## config.mk

```make
export PLATFORM = ihp-sg13g2
export DESIGN_NAME = encoder_scan_ctrl_flat
export DESIGN_NICKNAME = d
export VERILOG_FILES = /design/src/rtl/encoder_scan_ctrl_if.sv /design/src/rtl/encoder_scan_ctrl.sv /design/src/flat_wrapper.sv
export SDC_FILE = /design/constraint.sdc
export NUM_CORES = 1
export LEC_CHECK = 0
export ABC_AREA = 1
export BUFFER_PORTS_ARGS = -buffer_cell sg13g2_buf_2
export CORE_MARGIN = 24
export CORE_UTILIZATION = 62
export CTS_CLUSTER_DIAMETER = 80
export DETAILED_ROUTE_END_ITERATION = 10
export MAX_ROUTING_LAYER = Metal4
export PLACE_DENSITY = 0.8
export SYNTH_ARGS = -nofsm -noshare
export SYNTH_HDL_FRONTEND = slang
export SYNTH_SLANG_ARGS = --single-unit
```

## constraint.sdc

```tcl
create_clock -name clk -period 3.7 [get_ports clk]
set_input_delay 0.74 -clock clk [delete_from_list [all_inputs] [get_ports clk]]
set_output_delay 0.74 -clock clk [all_outputs]
set_load 0.05 [all_outputs]
```

## src/rtl/encoder_scan_ctrl_if.sv

```systemverilog
// Encoder scan bus: raw encoder lines and scan control in, rpm result out.
// Pure wiring, no latency.
// Result side is valid/ready; rpm_valid holds until rpm_ready accepts it.
interface encoder_scan_ctrl_if #(
  parameter int N_CH = 4
);
  localparam int CH_W = $clog2(N_CH);

  logic [N_CH-1:0] enc;
  logic            enable;
  logic [N_CH-1:0] ch_mask;
  logic [31:0]     rpm_out;
  logic [CH_W-1:0] rpm_ch;
  logic            rpm_valid;
  logic            rpm_ready;
  logic            busy;

  // Host side: drives encoder lines, scan control and result acceptance.
  modport master (
    output enc, enable, ch_mask, rpm_ready,
    input  rpm_out, rpm_ch, rpm_valid, busy
  );

  // Scheduler side.
  modport slave (
    input  enc, enable, ch_mask, rpm_ready,
    output rpm_out, rpm_ch, rpm_valid, busy
  );
endinterface

```

## src/rtl/encoder_scan_ctrl.sv

```systemverilog
// Round-robin rpm scheduler sharing one edge counter across N_CH encoder lines.
// Latency: 1 + SETTLE_CYCLES + GATE_CYCLES + 1 cycles from enable to first result.
// Backpressure: result held in OUTPUT while rpm_ready is low; no counting meanwhile.
module encoder_scan_ctrl #(
  parameter int N_CH          = 4,
  parameter int CLK_PERIOD    = 100,
  parameter int PPR           = 10,
  parameter int GATE_MS       = 100,
  parameter int SETTLE_CYCLES = 4
) (
  input  logic                 clk,
  input  logic                 rst,
  encoder_scan_ctrl_if.slave   bus
);

  localparam int          CH_W          = $clog2(N_CH);
  localparam longint      GATE_CYCLES_L = (longint'(GATE_MS) * longint'(1_000_000)) / longint'(CLK_PERIOD);
  localparam logic [31:0] GATE_CYCLES   = 32'(GATE_CYCLES_L);
  localparam logic [31:0] SETTLE_LEN    = 32'(SETTLE_CYCLES);
  localparam int          K             = 60_000 / (PPR * GATE_MS);
  localparam logic [31:0] K_W           = 32'(K);

  // Refuse to build with a non-integer rpm scale or degenerate timing.
  if ((60_000 % (PPR * GATE_MS)) != 0 || K == 0) begin : g_k_check
    $error("encoder_scan_ctrl: 60000/(PPR*GATE_MS) must be an exact non-zero integer");
  end
  if (SETTLE_CYCLES < 1 || GATE_CYCLES_L < 1 || N_CH < 2 || N_CH > 16) begin : g_param_check
    $error("encoder_scan_ctrl: SETTLE_CYCLES, GATE_CYCLES must be >= 1 and N_CH in 2..16");
  end

  typedef enum logic [2:0] {IDLE, SETTLE, GATE, CALC, OUTPUT} state_t;

  state_t          state, state_nxt;
  logic [N_CH-1:0] sync1, sync2;
  logic [CH_W-1:0] cur_ch, first_ch, next_ch, idx_w;
  logic [31:0]     timer;
  logic [23:0]     count;
  logic            prev;
  logic            sel_bit;
  logic            found;
  logic            go_on;
  logic [55:0]     prod;
  logic [31:0]     rpm_q;
  logic [CH_W-1:0] rpm_ch_q;

  assign sel_bit = sync2[cur_ch];
  assign go_on   = bus.enable && (|bus.ch_mask);

  // Two-flop synchronizer on every encoder line, always running.
  always_ff @(posedge clk or negedge rst) begin
    if (!rst) begin
      sync1 <= '0;
      sync2 <= '0;
    end else begin
      sync1 <= bus.enc;
      sync2 <= sync1;
    end
  end

  // Lowest set mask bit, used when starting a scan from IDLE.
  always_comb begin
    first_ch = '0;
    for (int i = N_CH - 1; i >= 0; i--) begin
      if (bus.ch_mask[i]) first_ch = CH_W'(i);
    end
  end

  // Next set mask bit above the current channel, wrapping; a lone bit reselects itself.
  always_comb begin
    next_ch = cur_ch;
    found   = 1'b0;
    idx_w   = '0;
    for (int i = 1; i <= N_CH; i++) begin
      idx_w = CH_W'((int'(cur_ch) + i) % N_CH);
      if (!found && bus.ch_mask[idx_w]) begin
        next_ch = idx_w;
        found   = 1'b1;
      end
    end
  end

  // count*K, saturated to 32 bits.
  always_comb begin
    prod = 56'(count) * 56'(K_W);
  end

  // State register.
  always_ff @(posedge clk or negedge rst) begin
    if (!rst) state <= IDLE;
    else      state <= state_nxt;
  end

  // Next-state logic; enable and mask are only consulted in IDLE and at handshake.
  always_comb begin
    state_nxt = state;
    case (state)
      IDLE:    if (go_on) state_nxt = SETTLE;
      SETTLE:  if (timer == '0) state_nxt = GATE;
      GATE:    if (timer == '0) state_nxt = CALC;
      CALC:    state_nxt = OUTPUT;
      OUTPUT:  if (bus.rpm_ready) state_nxt = go_on ? SETTLE : IDLE;
      default: state_nxt = IDLE;
    endcase
  end

  // Outputs decoded from state plus the held result registers.
  always_comb begin
    bus.busy      = (state != IDLE);
    bus.rpm_valid = (state == OUTPUT);
    bus.rpm_out   = rpm_q;
    bus.rpm_ch    = rpm_ch_q;
  end

  // Measurement datapath: channel select, phase timer, edge counter, result capture.
  always_ff @(posedge clk or negedge rst) begin
    if (!rst) begin
      cur_ch   <= '0;
      timer    <= '0;
      count    <= '0;
      prev     <= 1'b0;
      rpm_q    <= '0;
      rpm_ch_q <= '0;
    end else begin
      case (state)
        IDLE: begin
          if (go_on) begin
            cur_ch <= first_ch;
            count  <= '0;
            timer  <= SETTLE_LEN - 32'd1;
          end
        end
        SETTLE: begin
          // Track the line so a level already high is not taken as an edge.
          prev <= sel_bit;
          if (timer == '0) timer <= GATE_CYCLES - 32'd1;
          else             timer <= timer - 32'd1;
        end
        GATE: begin
          prev <= sel_bit;
          if (sel_bit && !prev && (count != '1)) count <= count + 24'd1;
          if (timer != '0) timer <= timer - 32'd1;
        end
        CALC: begin
          rpm_q    <= (|prod[55:32]) ? 32'hFFFF_FFFF : prod[31:0];
          rpm_ch_q <= cur_ch;
        end
        OUTPUT: begin
          if (bus.rpm_ready && go_on) begin
            cur_ch <= next_ch;
            count  <= '0;
            timer  <= SETTLE_LEN - 32'd1;
          end
        end
        default: ;
      endcase
    end
  end

endmodule

```

## src/flat_wrapper.sv

```systemverilog
// flat-port wrapper written by rule: the top's interface ports become plain ports
module encoder_scan_ctrl_flat 
#(
  parameter int N_CH          = 4,
  parameter int CLK_PERIOD    = 100,
  parameter int PPR           = 10,
  parameter int GATE_MS       = 100,
  parameter int SETTLE_CYCLES = 4
)
  (clk, rst, bus_enc, bus_enable, bus_ch_mask, bus_rpm_ready, bus_rpm_out, bus_rpm_ch, bus_rpm_valid, bus_busy);
  encoder_scan_ctrl_if #(.N_CH(N_CH)) bus_i ();
  input  logic clk;
  input  logic rst;
  input wire logic [$bits(bus_i.enc)-1:0] bus_enc;
  input wire logic [$bits(bus_i.enable)-1:0] bus_enable;
  input wire logic [$bits(bus_i.ch_mask)-1:0] bus_ch_mask;
  input wire logic [$bits(bus_i.rpm_ready)-1:0] bus_rpm_ready;
  output wire logic [$bits(bus_i.rpm_out)-1:0] bus_rpm_out;
  output wire logic [$bits(bus_i.rpm_ch)-1:0] bus_rpm_ch;
  output wire logic [$bits(bus_i.rpm_valid)-1:0] bus_rpm_valid;
  output wire logic [$bits(bus_i.busy)-1:0] bus_busy;
  assign bus_i.enc = bus_enc;
  assign bus_i.enable = bus_enable;
  assign bus_i.ch_mask = bus_ch_mask;
  assign bus_i.rpm_ready = bus_rpm_ready;
  assign bus_rpm_out = bus_i.rpm_out;
  assign bus_rpm_ch = bus_i.rpm_ch;
  assign bus_rpm_valid = bus_i.rpm_valid;
  assign bus_busy = bus_i.busy;
  encoder_scan_ctrl #(.N_CH(N_CH), .CLK_PERIOD(CLK_PERIOD), .PPR(PPR), .GATE_MS(GATE_MS), .SETTLE_CYCLES(SETTLE_CYCLES)) u_core (.clk(clk), .rst(rst), .bus(bus_i));
endmodule
```

==> results of run 1 <==
critical path, delay by kind of cell (launching register included):
kind            cells  cell delay (ps)
simple gates       25             2390
flops               1              200
compound gates      3              420
buf+inv             1              180
cell type report:
class,instances,area share [%]
clock inverters,12,0.465
clock buffers,17,5.34
repair buffers,88,5.11
flip-flops and latches,100,34.9
multi-input cells,752,49.1
inverters,124,4.85
tie cells,4,0.207
worst paths after layout:
check	from	end	slack, ps	cells after the start
worst max-delay path	u_core.timer[1]	u_core.timer[28]	390	29
worst min-delay path	u_core.sync1[1]	u_core.sync2[1]	190	0
worst max register to register	u_core.timer[1]	u_core.timer[28]	390	29
worst min register to register	u_core.sync1[1]	u_core.sync2[1]	190	0
max in group asynchronous	rst	u_core.timer[2]	2290	4
min in group asynchronous	rst	u_core.bus.rpm_out[16]	650	1
logic make-up (layout without fill, tap and decap cells):
kind of cell / Yosys count / in the layout / share of synthesized area, %
and+or+nand+nor: 463 / 463 / 29.0
DFF: 100 / 100 / 38.0
muxes: 1 / 1 / 0.141
AOI/OAI and AO/OA: 198 / 198 / 14.2
xor gates and xnor gates: 90 / 90 / 10.1
other: 1 / 4 / 0.0563
buffers and inverters: 168 / 241 / 8.55
stage by stage:
step | hold slack [ps] | power (mW) | area [um^2] | cells | setup slack, ps
floorplan | 184 | 3.23 | 12900 | 1024 | 1020
global placement | 184 | 3.48 | 13200 | 1068 | 568
detailed placement | 184 | 3.52 | 13200 | 1068 | 422
CTS | 191 | 4.53 | 14000 | 1097 | 420
global route | 190 | 4.76 | 14000 | 1097 | 30.9
finish | 192 | 4.50 | 14000 | 1097 | 390
power groups by stage:
stage	Sequential (mW)	Combinational [mW]	Clock [mW]
3_5_place_dp	2.05	1.47	0
4_1_cts	2.04	1.48	1.01
3_3_place_gp	2.05	1.44	0
2_1_floorplan	2.24	0.981	0
5_1_grt	2.07	1.64	1.05
6_report	2.04	1.47	0.992
metal layers:
layer   wire length [um]  share of wire [%]  up-vias
Metal3              8270                 40       99
Metal2             11800                 57     2693
Metal5                 0                  0        -
Metal4               698                3.4        0
Metal1                 -                  -     3443
sequential cells by signal (all words and copies together) (netlist names):
| signal | flops |
|---|---|
| u_core.sync1 | 4 |
| u_core.state | 3 |
| u_core.prev | 1 |
| u_core.timer | 32 |
| u_core.bus.rpm_out | 28 |
| u_core.sync2 | 4 |
| u_core.cur_ch | 2 |
| u_core.count | 24 |
| u_core.bus.rpm_ch | 2 |
placed cells by master, fill, tap and decap left out:
cell	synthesis	routed
dfrbpq_1	100	100
nand2b_1	30	30
nand3_1	59	59
xor2_1	18	18
nor3_1	5	5
a221oi_1	2	2
buf_1	36	45
inv_1	121	133
a22oi_1	3	3
xnor2_1	72	72
inv_2	3	3
mux2_1	1	1
tielo	1	4
buf_8	5	1
nor2_1	103	103
nand2_1	204	204
nor4_2	1	1
nor2_2	14	14
nand2_2	8	8
nand2b_2	5	5
and2_1	7	7
a21o_1	5	5
buf_16	0	16
o21ai_1	97	97
nand4_1	4	4
buf_2	0	43
a21oi_1	91	91
nor4_1	2	2
nor2b_1	20	20
nand3b_1	1	1
==> results.md, run 1 <==
- The average cell area after synthesis is 12.6 um^2.
- After the first detailed-routing iteration, the DRC count stood at just over 300.
- After detailed routing, the total wire length is 20,800 um.
- The HPWL after detailed placement is roughly 16,000 um.
- The repair_antennas step left the layout with diodes totalling 0.
- TritonCTS built the clock tree.
- The number of hold violations in the final report is 0.
- The portion of total power attributed to the clock network is 22.1%.
- The via count of the first global-routing pass was around 6,200.
- The Metal2 capacity usage during global routing is 20.7%.
- The pin slew with the least headroom to its limit is between 400 and 500 ps.
- Along the worst path, the maximum fanout reaches 7.
- In the final layout, the share of cells above drive strength 1 is 8.30%.
- The max-fanout violation count is 1.
- The filler cells instantiated in the layout total 1,028.
- The number of warnings issued by yosys is 1.
- The initial antenna violation count was 0.
- Summed over all cells, the static leakage comes to 448 nW.
- The element type at the critical path start is a register.
- The kind of end point of the critical path is a register.
- The global routing usage summed across all routing layers is 10.8%.
- The critical setup path kind is reg2reg.
- The worst-case IR drop observed on VDD is roughly 6000 uV.
- By instance count, the leading cell after synthesis is nand2_1.
- The internal power of the cells totals 3.02 mW.
- Detailed routing inserted a total of around 6,200 vias.
- In this run the remaining antenna-violating nets after routing total 0.
- The placement row count is 37.
- The global routing stage identified its most utilized layer as Metal2.
- Setup violations remaining at the end of the flow were counted as 0.
- The quantity of I/O buffers inserted on ports is 43.
- The cell area power density is around 320 mW/mm^2.
- Sorting the synthesized cells by how often they occur yields 204 x nand2_1, 121 x inv_1, 103 x nor2_1.
- Summed over all failing endpoints, the final setup total negative slack is 0 ps.
- The clock skew after layout is 7.40 ps.
- The cell accounting for the most synthesized area is dfrbpq_1.
- The peak per-stage delay on the critical path is about 290 ps.
- The number of resized instances in the post-cts repair step is 0.
- The portion of total power attributed to combinational logic is around 33%.
- Of the total power, registers draw 45.4%.
- The die area is 0.0370 mm^2.
- The detailed-routing iteration count for the pre-antenna-repair pass is 4.
- The switching share of power is 32.7%.
- The global-route wire length before repair is ~35,000 um.
- The footprint of the multi-input gates is 0.00689 mm^2.
- The pin count of the biggest net entering global routing is 17.
- For this floorplan the total number of well-tap instances is 0.
- The buffer cell driving the clock tree root is buf_8.
- The x dimension of the die is 192 um.
- Counting the buffers created by CTS gives 17.
- Dividing the detail-routed wire length by the instance count gives 18.9 um.
- The final critical path takes up about nine tenths of the cycle.
- After clock tree synthesis, the clock-pin slew on the worst setup and hold paths is 30 ps.
- Data on the critical path arrives at its endpoint at about 3500 ps.
- Across the run, the number of max-cap violations was 0.
- The sequential element share of the synthesized area is 38.0%.
- The number of setup buffers added after CTS is 0.
- The die height is 192 um.
- In the routed layout, each cell is associated on average with a via count of 5.68.
- The run finished, with violations left.
- The path type of the worst min-delay path is reg2reg.
- The summed instance area of the synthesized netlist is 0.0129 mm^2.
- At the worst endpoint, the required time is 3880 ps.
- The most instantiated flip-flop cell in the synthesis netlist is dfrbpq_1.
- After detailed routing, the number of remaining DRC violations is 0.
- The slowest stage of the critical path is the o21ai_1 cell.
- The number of different library cells in the post-synthesis netlist is 29.
- The proportion of netlist area held by the largest area contributor is 38.0%.
- The synthesized design contains 100 register bits.
- Setup repair after global routing left no endpoint under its margin.
- The number of slew-limit violations in the final report was 0.
- At the end of routability-driven placement, the weighted congestion stood at approximately 0.60.
- Measured against its own limit, the worst slew margin works out to 82.5%.
- The number of placed I/O pins is 48.
- The initial utilization of the core area, before any placement, comes to 64.1%.
- In the final design database the tool counted 1,099 nets.
- The maximum clock rate is approximately 300 MHz.
- The count of clock tree sinks is 100.
- The clock latency on the worst-skew pair is 300 ps.
- The checks that failed: max-fanout violations.
- The quantity of hold-fixing buffers added after cts is 0.
- The core region is 0.0201 mm^2.
- Counting every instance in the synthesized netlist gives approximately 1,000.
- The maximum number of buffers from clock root to sink is 2.
- Summing all flip-flop and latch instances after layout gives 0.00490 mm^2.
- By area the synthesized netlist is led by dfrbpq_1 38%, nand2_1 11%, xnor2_1 8.1%.
- The utilization of the core after routing is a little over two thirds.
- In the global route stage, Metal4 resource usage came out at less than 1%.
- The cell that appears most often on the critical path is nor2_2.
- After global routing the overflow that remains totals 0.
- The area growth from synthesis to layout is 8.76%.
- Global routing consumed, on the Metal3 layer, 11.5% of the routing resources.
- Summed over all nets, the switching power comes to 1.47 mW.
- The H-tree was split into 4 levels.
- For the finished layout, the period the worst path requires is 3310 ps.
Power figures use the tool's default switching activity.
==> run 2: changes to the inputs <==
Settings changed: ABC_AREA 1 to not set, PLACE_DENSITY 0.8 to 0.78, SKIP_LAST_GASP set to 1.
==> results.md, run 2 <==
- The hold-critical path depth was 0 (unchanged).
- The critical setup path kind is reg2reg (unchanged).
- The proportion of netlist area held by the largest area contributor is 30.0% (was 38.0%).
- RSZ-0062 raised after global routing: no (unchanged).
- The detailed-route vias per instance is 6.73 (was 5.68).
- The max-fanout violation count is 1 (unchanged).
- The global routing usage summed across all routing layers is 12.9% (was 10.8%).
- The leading cell type in the layout, fill and taps excluded is o21ai_1 (was nand2_1).
- The average cell area after synthesis is 12.8 um^2 (was 12.6 um^2).
- The sequential element share of the synthesized area was 30.0% (was 38.0%).
- The sum of routed wire segments on Metal2 was 15,900 um (was 11,800 um).
- Traced cell by cell, the critical path runs through buf_1, buf_1, nand2_2, nor3_2, and2_1, nand3_1, nor2_2, and4_1, nand3_1, o21ai_1, a22oi_1, o21ai_1, buf_1, buf_1, o21ai_1, o21ai_1.
- The HPWL after detailed placement is 24,600 um (was 16,200 um).
- The slowest stage cell on the critical path is dfrbpq_1 (was o21ai_1).
- The number of fill cells came to 1,328 (was 1,028).
- The x dimension of the die is 210 um (was 192 um).
- Violated checks: max-fanout violations (unchanged).
- The CTS clock-pin slew for the worst setup and hold paths came to 30 ps (about the same).
- The critical path arrival came to 3170 ps (was 3490 ps).
- The pin slew with the least headroom to its limit was 435 ps (was 439 ps).
- The total of endpoints with negative setup slack in the final report is 0 (unchanged).
- The cell count of the worst reg-to-reg path is 16 (was 29).
- The TritonCTS buffer count is 17 (unchanged).
- The post-route fraction of the period consumed by the critical path is 81.2% (was 89.5%).
- The buffer cell driving the clock tree root is buf_8 (unchanged).
- The family with the most delay on the worst path is simple AND/OR/NAND/NOR gates (unchanged).
- The effective utilization at floorplan is 63.5% (was 64.1%).
- The core area was 0.0258 mm^2 (was 0.0201 mm^2).
- The wire length on Metal3 came to 13,800 um (was 8270 um).
- The detailed-route wire length per cell is 23.1 um (was 18.9 um).
- The global placement routability congestion came to 0.660 (was 0.603).
- The maximum resistive drop on vdd is 3250 uV (was 5980 uV).
- The utilization of the core after routing is 66.4% (was 69.7%).
- The violation count after the first detailed-routing iteration is 559 (was 309).
- The H-tree level count is 4 (unchanged).
- The clock latency on the worst-skew pair is 310 ps (was 300 ps).
- The sequential cell fraction of total power is 59.1% (was 45.4%).
- The number of resized instances in the post-cts repair step is 0 (unchanged).
- Outcome: finished, violations left (unchanged).
- The summed instance area of the synthesized netlist is 0.0164 mm^2 (was 0.0129 mm^2).
- The number of warnings issued by yosys is 1 (unchanged).
- The number of nets with antenna violations after detailed routing is 0 (unchanged).
- The element type at the critical path start is a register (unchanged).
- The critical path data required time came to 3870 ps (was 3880 ps).
- The placement row count is 42 (was 37).
- The area growth from synthesis to layout was 4.57% (was 8.76%).
- The critical path buffer and inverter count is 4 (was 1).
- The pin count of the biggest net entering global routing is 17 (unchanged).
- The total negative setup slack came to 0 ps (unchanged).
- The most instantiated flip-flop cell in the synthesis netlist is dfrbpq_1 (unchanged).
- The number of placed I/O pins is 48 (unchanged).
- The total power draw came to 2.94 mW (was 4.50 mW).
- The count of inserted antenna diode cells was 0 (unchanged).
- The initial antenna violation count is 0 (unchanged).
- The tap cell count was 0 (unchanged).
- The via count of the first global-routing pass is 8,821 (was 6,193).
- The portion of total power attributed to combinational logic is 7.4% (was 32.6%).
- The worst-path maximum fanout came to 8 (was 7).
- The most common cell in the synthesized netlist is o21ai_1 (was nand2_1).
- The global route total overflow is 0 (unchanged).
- The count of clock tree sinks came to 100 (unchanged).
- Top cells by area, synth: dfrbpq_1 30%, o21ai_1 10%, a21oi_1 6.3% (was dfrbpq_1 38%, nand2_1 11%, xnor2_1 8.1%).
- The cell area power density is 172 mW/mm^2 (was 320 mW/mm^2).
- The logic depth of the worst setup path including buffers is 16 (was 29).
- The switching power summed over all nets is 0.525 mW (was 1.47 mW).
- The quantity of hold-fixing buffers added after cts is 0 (unchanged).
- The buffers inserted during post-CTS setup optimization is 0 (unchanged).
- The cell count after synthesis is 1,280 (was 1,021).
- The number of flip-flops in the largest register came to 32 (unchanged).
- The cell accounting for the most synthesized area is dfrbpq_1 (unchanged).
- The count of unresolved DRC violations after routing is 0 (unchanged).
- The number of maximum-capacitance violations is 0 (unchanged).
- The die area is 0.0443 mm^2 (was 0.0370 mm^2).
- The die height is 210 um (was 192 um).
- The proportion of layout cells with a drive suffix above 1 is 6.05% (was 8.30%).
- The aggregate routed wire length is 31,300 um (was 20,800 um).
- The number of different library cells in the post-synthesis netlist came to 40 (was 29).
- The worst slew slack as a fraction of its limit is 82.7% (was 82.5%).
- The kind of end point of the critical path is a register (unchanged).
- The path type of the worst min-delay path is reg2reg (unchanged).
- The quantity of I/O buffers inserted on ports is 43 (unchanged).
- Leading post-synthesis cells by instance count: 189 x o21ai_1, 133 x nor2_1, 113 x a21oi_1 (was 204 x nand2_1, 121 x inv_1, 103 x nor2_1).
- Highest-count cells in the layout ignoring fill and taps: 189 x o21ai_1, 133 x nor2_1, 132 x buf_1, 113 x a21oi_1, 109 x nand2_1 (was 204 x nand2_1, 133 x inv_1, 103 x nor2_1, 100 x dfrbpq_1, 97 x o21ai_1).
- The detailed-routed wire length on Metal4 is 1640 um (was 698 um).
- The top register by number of flip-flops is u_core.timer (unchanged).
- The peak per-stage delay on the critical path is 250 ps (was 290 ps).
- The total number of vias is 9,130 (was 6,235).
- The clock skew after layout was 17.3 ps (was 7.40 ps).
- The flip-flop and latch count after synthesis is 100 (unchanged).
- The maximum clock rate is 333 MHz (was 302 MHz).
- The shortest clock period the worst path allows after layout is 3000 ps (was 3310 ps).
- The internal power of the cells is 2.42 mW (was 3.02 mW).
- The post-layout net count is 1,358 (was 1,099).
- The CTS tree is built (unchanged).
- The portion of total power attributed to the clock network is 33.5% (was 22.1%).
- The detailed-routing iteration count for the pre-antenna-repair pass is 5 (was 4).
- The standby leakage power is 629 nW (was 448 nW).
- The number of slew-limit violations in the final report is 0 (unchanged).
- The maximum number of buffers from clock root to sink is 2 (unchanged).
- The switching share of power is 17.9% (was 32.7%).
- The global-route wire length before repair was 51,800 um (was 34,900 um).
- The number of hold violations in the final report was 0 (unchanged).
[run 2: changes by cell type after synthesis, sizes merged, moves of 40 or more]
cell   before  now
nand2     212  116
nor3        5   45
inv       124   37
a22oi       3   52
o21ai      97  189
buf        44  132
[run 2: power by group through the flow]
| stage | Sequential, mW | Clock (mW) | Combinational [mW] |
|---|---|---|---|
| 6_report | 1.74 | 0.985 | 0.219 |
| 5_1_grt | 1.75 | 1.04 | 0.243 |
| 4_1_cts | 1.74 | 1.01 | 0.217 |
| 3_5_place_dp | 1.75 | 0 | 0.216 |
| 3_3_place_gp | 1.75 | 0 | 0.207 |
| 2_1_floorplan | 1.73 | 0 | 0.179 |
[run 2: final timing paths]
| path | from | end | slack (ps) |
|---|---|---|---|
| setup / recovery | u_core.count[4] | u_core.count[6] | 700 |
| hold / removal | u_core.sync1[3] | u_core.sync2[3] | 190 |
| setup reg to reg | u_core.count[4] | u_core.count[6] | 700 |
| hold reg to reg | u_core.sync1[3] | u_core.sync2[3] | 190 |
| max in group asynchronous | rst | u_core.bus.rpm_ch[1] | 2290 |
| min in group asynchronous | rst | u_core.timer[10] | 680 |
[run 2: layout make-up]
cell class	instances	area (um^2)	area share [%]
Timing Repair Buffer	176	1360	7.94
Sequential cell	100	4900	28.6
Tie cell	4	29.0	0.170
Clock inverter	12	65.3	0.382
Inverter	37	205	1.20
Multi-Input combinational cell	1010	9800	57.3
Clock buffer	17	749	4.38
[run 2: metal layers]
metal / share of wire (%) / vias up / GRT usage (%)
Metal1: - / 4631 / -
Metal2: 51 / 4123 / 23.6
Metal3: 44 / 376 / 14.6
Metal4: 5.2 / 0 / 0.00982
Metal5: 0 / - / -
[run 2: through the flow]
step           cell area, um^2  hold WS, ps  std cells  setup slack [ps]
4_1_cts                  17100          191       1356               710
6_report                 17100          192       1356               695
3_5_place_dp             16300          184       1327               726
2_1_floorplan            16400          184       1283              1500
3_3_place_gp             16300          184       1327               837
5_1_grt                  17100          195       1356               371
[run 2: cells by family after synthesis]
family	count (synthesis)	synth area share, %
AO/OA/AOI/OAI	421	25.7
multiplexers	14	1.80
buffers and inverters	169	10.1
other	1	0.0444
AND/OR/NAND/NOR	521	27.6
XOR/XNOR	54	4.79
flip-flops	100	30.0
==> run 3: changes to the inputs <==
Settings changed: ABC_AREA set to 1, PLACE_DENSITY 0.78 to 0.8.
Clock period 3.7 ns to 3 ns, I/O delays scaled along.
==> results.md, run 3 (synthesis gave the netlist of run 1 again) <==
- The critical path data required time is 3170 ps (was 3870 ps).
- The CTS tree is built (unchanged).
- The standby leakage power is 437 nW (was 629 nW).
- The number of fill cells came to 970 (was 1,328).
- The effective utilization at floorplan is 64.1% (was 63.5%).
- The total number of vias is 6,549 (was 9,130).
- The core area is 0.0201 mm^2 (was 0.0258 mm^2).
- The initial antenna violation count was 0 (unchanged).
- The total negative setup slack came to 0 ps (unchanged).
- The count of unresolved DRC violations after routing is 0 (unchanged).
- The aggregate routed wire length is 22,700 um (was 31,300 um).
- The placement row count is 37 (was 42).
- The pin count of the biggest net entering global routing came to 17 (unchanged).
- The post-layout net count is 1,138 (was 1,358).
- The sequential cell area in the final layout is 0.00491 mm^2 (was 0.00490 mm^2).
- The die area was 0.0370 mm^2 (was 0.0443 mm^2).
- The pin slew with the least headroom to its limit is 437 ps (was 435 ps).
- The path type of the worst min-delay path is reg2reg (unchanged).
- The wire length on Metal3 is 8600 um (was 13,800 um).
- The post-route fraction of the period consumed by the critical path came to 98.7% (was 81.2%).
- The sum of routed wire segments on Metal2 is 13,100 um (was 15,900 um).
- The via count of the first global-routing pass came to 6,438 (was 8,821).
- The global routing usage summed across all routing layers is 11.6% (was 12.9%).
- The maximum number of buffers from clock root to sink was 2 (unchanged).
- The buffer cell driving the clock tree root is buf_8 (unchanged).
- The total power draw is 5.89 mW (was 2.94 mW).
- The element type at the critical path start is a register (unchanged).
- The quantity of hold-fixing buffers added after cts is 0 (unchanged).
- The critical path arrival is 3130 ps (was 3170 ps).
- The HPWL after detailed placement is 16,800 um (was 24,600 um).
- The detailed-routed wire length on Metal4 is 930 um (was 1640 um).
- The footprint of the multi-input gates was 0.00692 mm^2 (was 0.00980 mm^2).
- The leading cell type in the layout, fill and taps excluded was nand2_1 (was o21ai_1).
- Violated checks: max-fanout violations (unchanged).
- The worst-path maximum fanout came to 7 (was 8).
- The count of clock tree sinks is 100 (unchanged).
- The placed cell area is 0.0133 mm^2 (was 0.0163 mm^2).
- The worst slew slack as a fraction of its limit is 82.6% (was 82.7%).
- The critical setup path kind is reg2reg (unchanged).
- The shortest clock period the worst path allows after layout is 2960 ps (was 3000 ps).
- The most numerous cell on the critical path is nor2_2.
- The detailed-route vias per instance was 5.76 (was 6.73).
- The CTS clock-pin slew for the worst setup and hold paths is 30 ps (about the same).
- The count of inserted antenna diode cells is 0 (unchanged).
- The global-route wire length before repair was 37,600 um (was 51,800 um).
- The finished layout cell area is 0.0145 mm^2 (was 0.0171 mm^2).
- The proportion of layout cells with a drive suffix above 1 came to 10.6% (was 6.05%).
- The clock latency on the worst-skew pair is 300 ps (was 310 ps).
- RSZ-0062 raised after global routing: yes (was no).
- The global placement routability congestion was 0.601 (was 0.660).
- The number of maximum-capacitance violations is 0 (unchanged).
- The x dimension of the die came to 192 um (was 210 um).
- The number of hold violations in the final report is 0 (unchanged).
- Outcome: finished, violations left (unchanged).
- The cell area power density is 407 mW/mm^2 (was 172 mW/mm^2).
- The detailed-route wire length per cell came to 20.0 um (was 23.1 um).
- The quantity of I/O buffers inserted on ports is 43 (unchanged).
- The top register by number of flip-flops is u_core.timer (unchanged).
- The peak per-stage delay on the critical path is 220 ps (was 250 ps).
- The number of slew-limit violations in the final report was 0 (unchanged).
- The maximum resistive drop on vdd is 27,100 uV (was 3250 uV).
- The violation count after the first detailed-routing iteration was 394 (was 559).
- The die height was 192 um (was 210 um).
- The clock skew after layout is 16.5 ps (was 17.3 ps).
- The TritonCTS buffer count is 17 (unchanged).
- The global route total overflow was 0 (unchanged).
- The area growth from synthesis to layout came to 12.1% (was 4.57%).
- The number of nets with antenna violations after detailed routing is 0 (unchanged).
- The maximum clock rate was 338 MHz (was 333 MHz).
- The number of placed I/O pins is 48 (unchanged).
- The tap cell count is 0 (unchanged).
- The kind of end point of the critical path is a register (unchanged).
- The detailed-routing iteration count for the pre-antenna-repair pass was 4 (was 5).
- The slowest stage cell on the critical path is nor4_2 (was dfrbpq_1).
- The number of flip-flops in the largest register is 32 (unchanged).
- The max-fanout violation count is 1 (unchanged).
- Highest-count cells in the layout ignoring fill and taps: 200 x nand2_1, 129 x inv_1, 103 x nor2_1, 97 x o21ai_1, 95 x dfrbpq_1 (was 189 x o21ai_1, 133 x nor2_1, 132 x buf_1, 113 x a21oi_1, 109 x nand2_1).
- The total of endpoints with negative setup slack in the final report is 0 (unchanged).
- The H-tree level count is 4 (unchanged).
-- run 3: cell types whose count changed in the layout (fill, tap and decap cells not counted), sizes merged, moves of 29 or more --
cell	previous run	this run
a22oi	52	3
a21o	38	5
and2	38	7
buf	193	144
nand2	116	212
nor2b	49	20
inv	49	136
o21ai	189	97
nor3	45	5
-- run 3: path summary, 6_finish.rpt --
path	start	to	slack, ps	cells after the start
min reg2reg	u_core.sync1[3]	u_core.sync2[3]	190	0
max in group asynchronous	rst	u_core.timer[20]	1640	4
min	u_core.sync1[3]	u_core.sync2[3]	190	0
min in group asynchronous	rst	u_core.count[18]	570	1
max	u_core.timer[0]	u_core.timer[15]	40	32
max reg2reg	u_core.timer[0]	u_core.timer[15]	40	32
-- run 3: routing by layer --
metal / GRT usage [%] / share of wire, % / vias up
Metal5: - / 0 / -
Metal4: 0.146 / 4.1 / 0
Metal3: 11.8 / 38 / 167
Metal2: 22.8 / 58 / 2851
Metal1: - / - / 3531
-- run 3: what timing repair did --
action                     4_1_cts  5_1_grt
setup endpoints to repair       19       40
resized for setup                0       30
pin swaps                        1       15
setup buffers                    3       30
cloned                           0        0
-- run 3: critical path, delay by kind of cell, from the launching register on --
family / cells / cell delay, ps
compound gates: 1 / 60
buf+inv: 4 / 290
simple gates: 27 / 2310
flops: 1 / 190
-- run 3: report_power, final --
| part | total (mW) | switching, mW | internal [mW] |
|---|---|---|---|
| Combinational | 2.15 | 1.38 | 0.770 |
| Sequential | 2.52 | 0.158 | 2.36 |
| Clock | 1.22 | 0.414 | 0.810 |
-- run 3: through the flow --
step	utilization, %	cells	setup WS (ps)	hold WS, ps
2_1_floorplan	-	1024	325	184
3_3_place_gp	66.0	1074	176	184
3_5_place_dp	66.0	1074	-34.1	186
4_1_cts	70.1	1106	22.9	193
5_1_grt	71.8	1136	-247	190
6_report	71.8	1136	39.1	192
-- run 3: layout make-up --
type	instances	area share (%)
Inverter	124	4.80
Multi-Input combinational cell	752	47.8
Sequential cell	100	33.9
Tie cell	4	0.201
Clock inverter	12	0.452
Timing Repair Buffer	127	7.60
Clock buffer	17	5.18
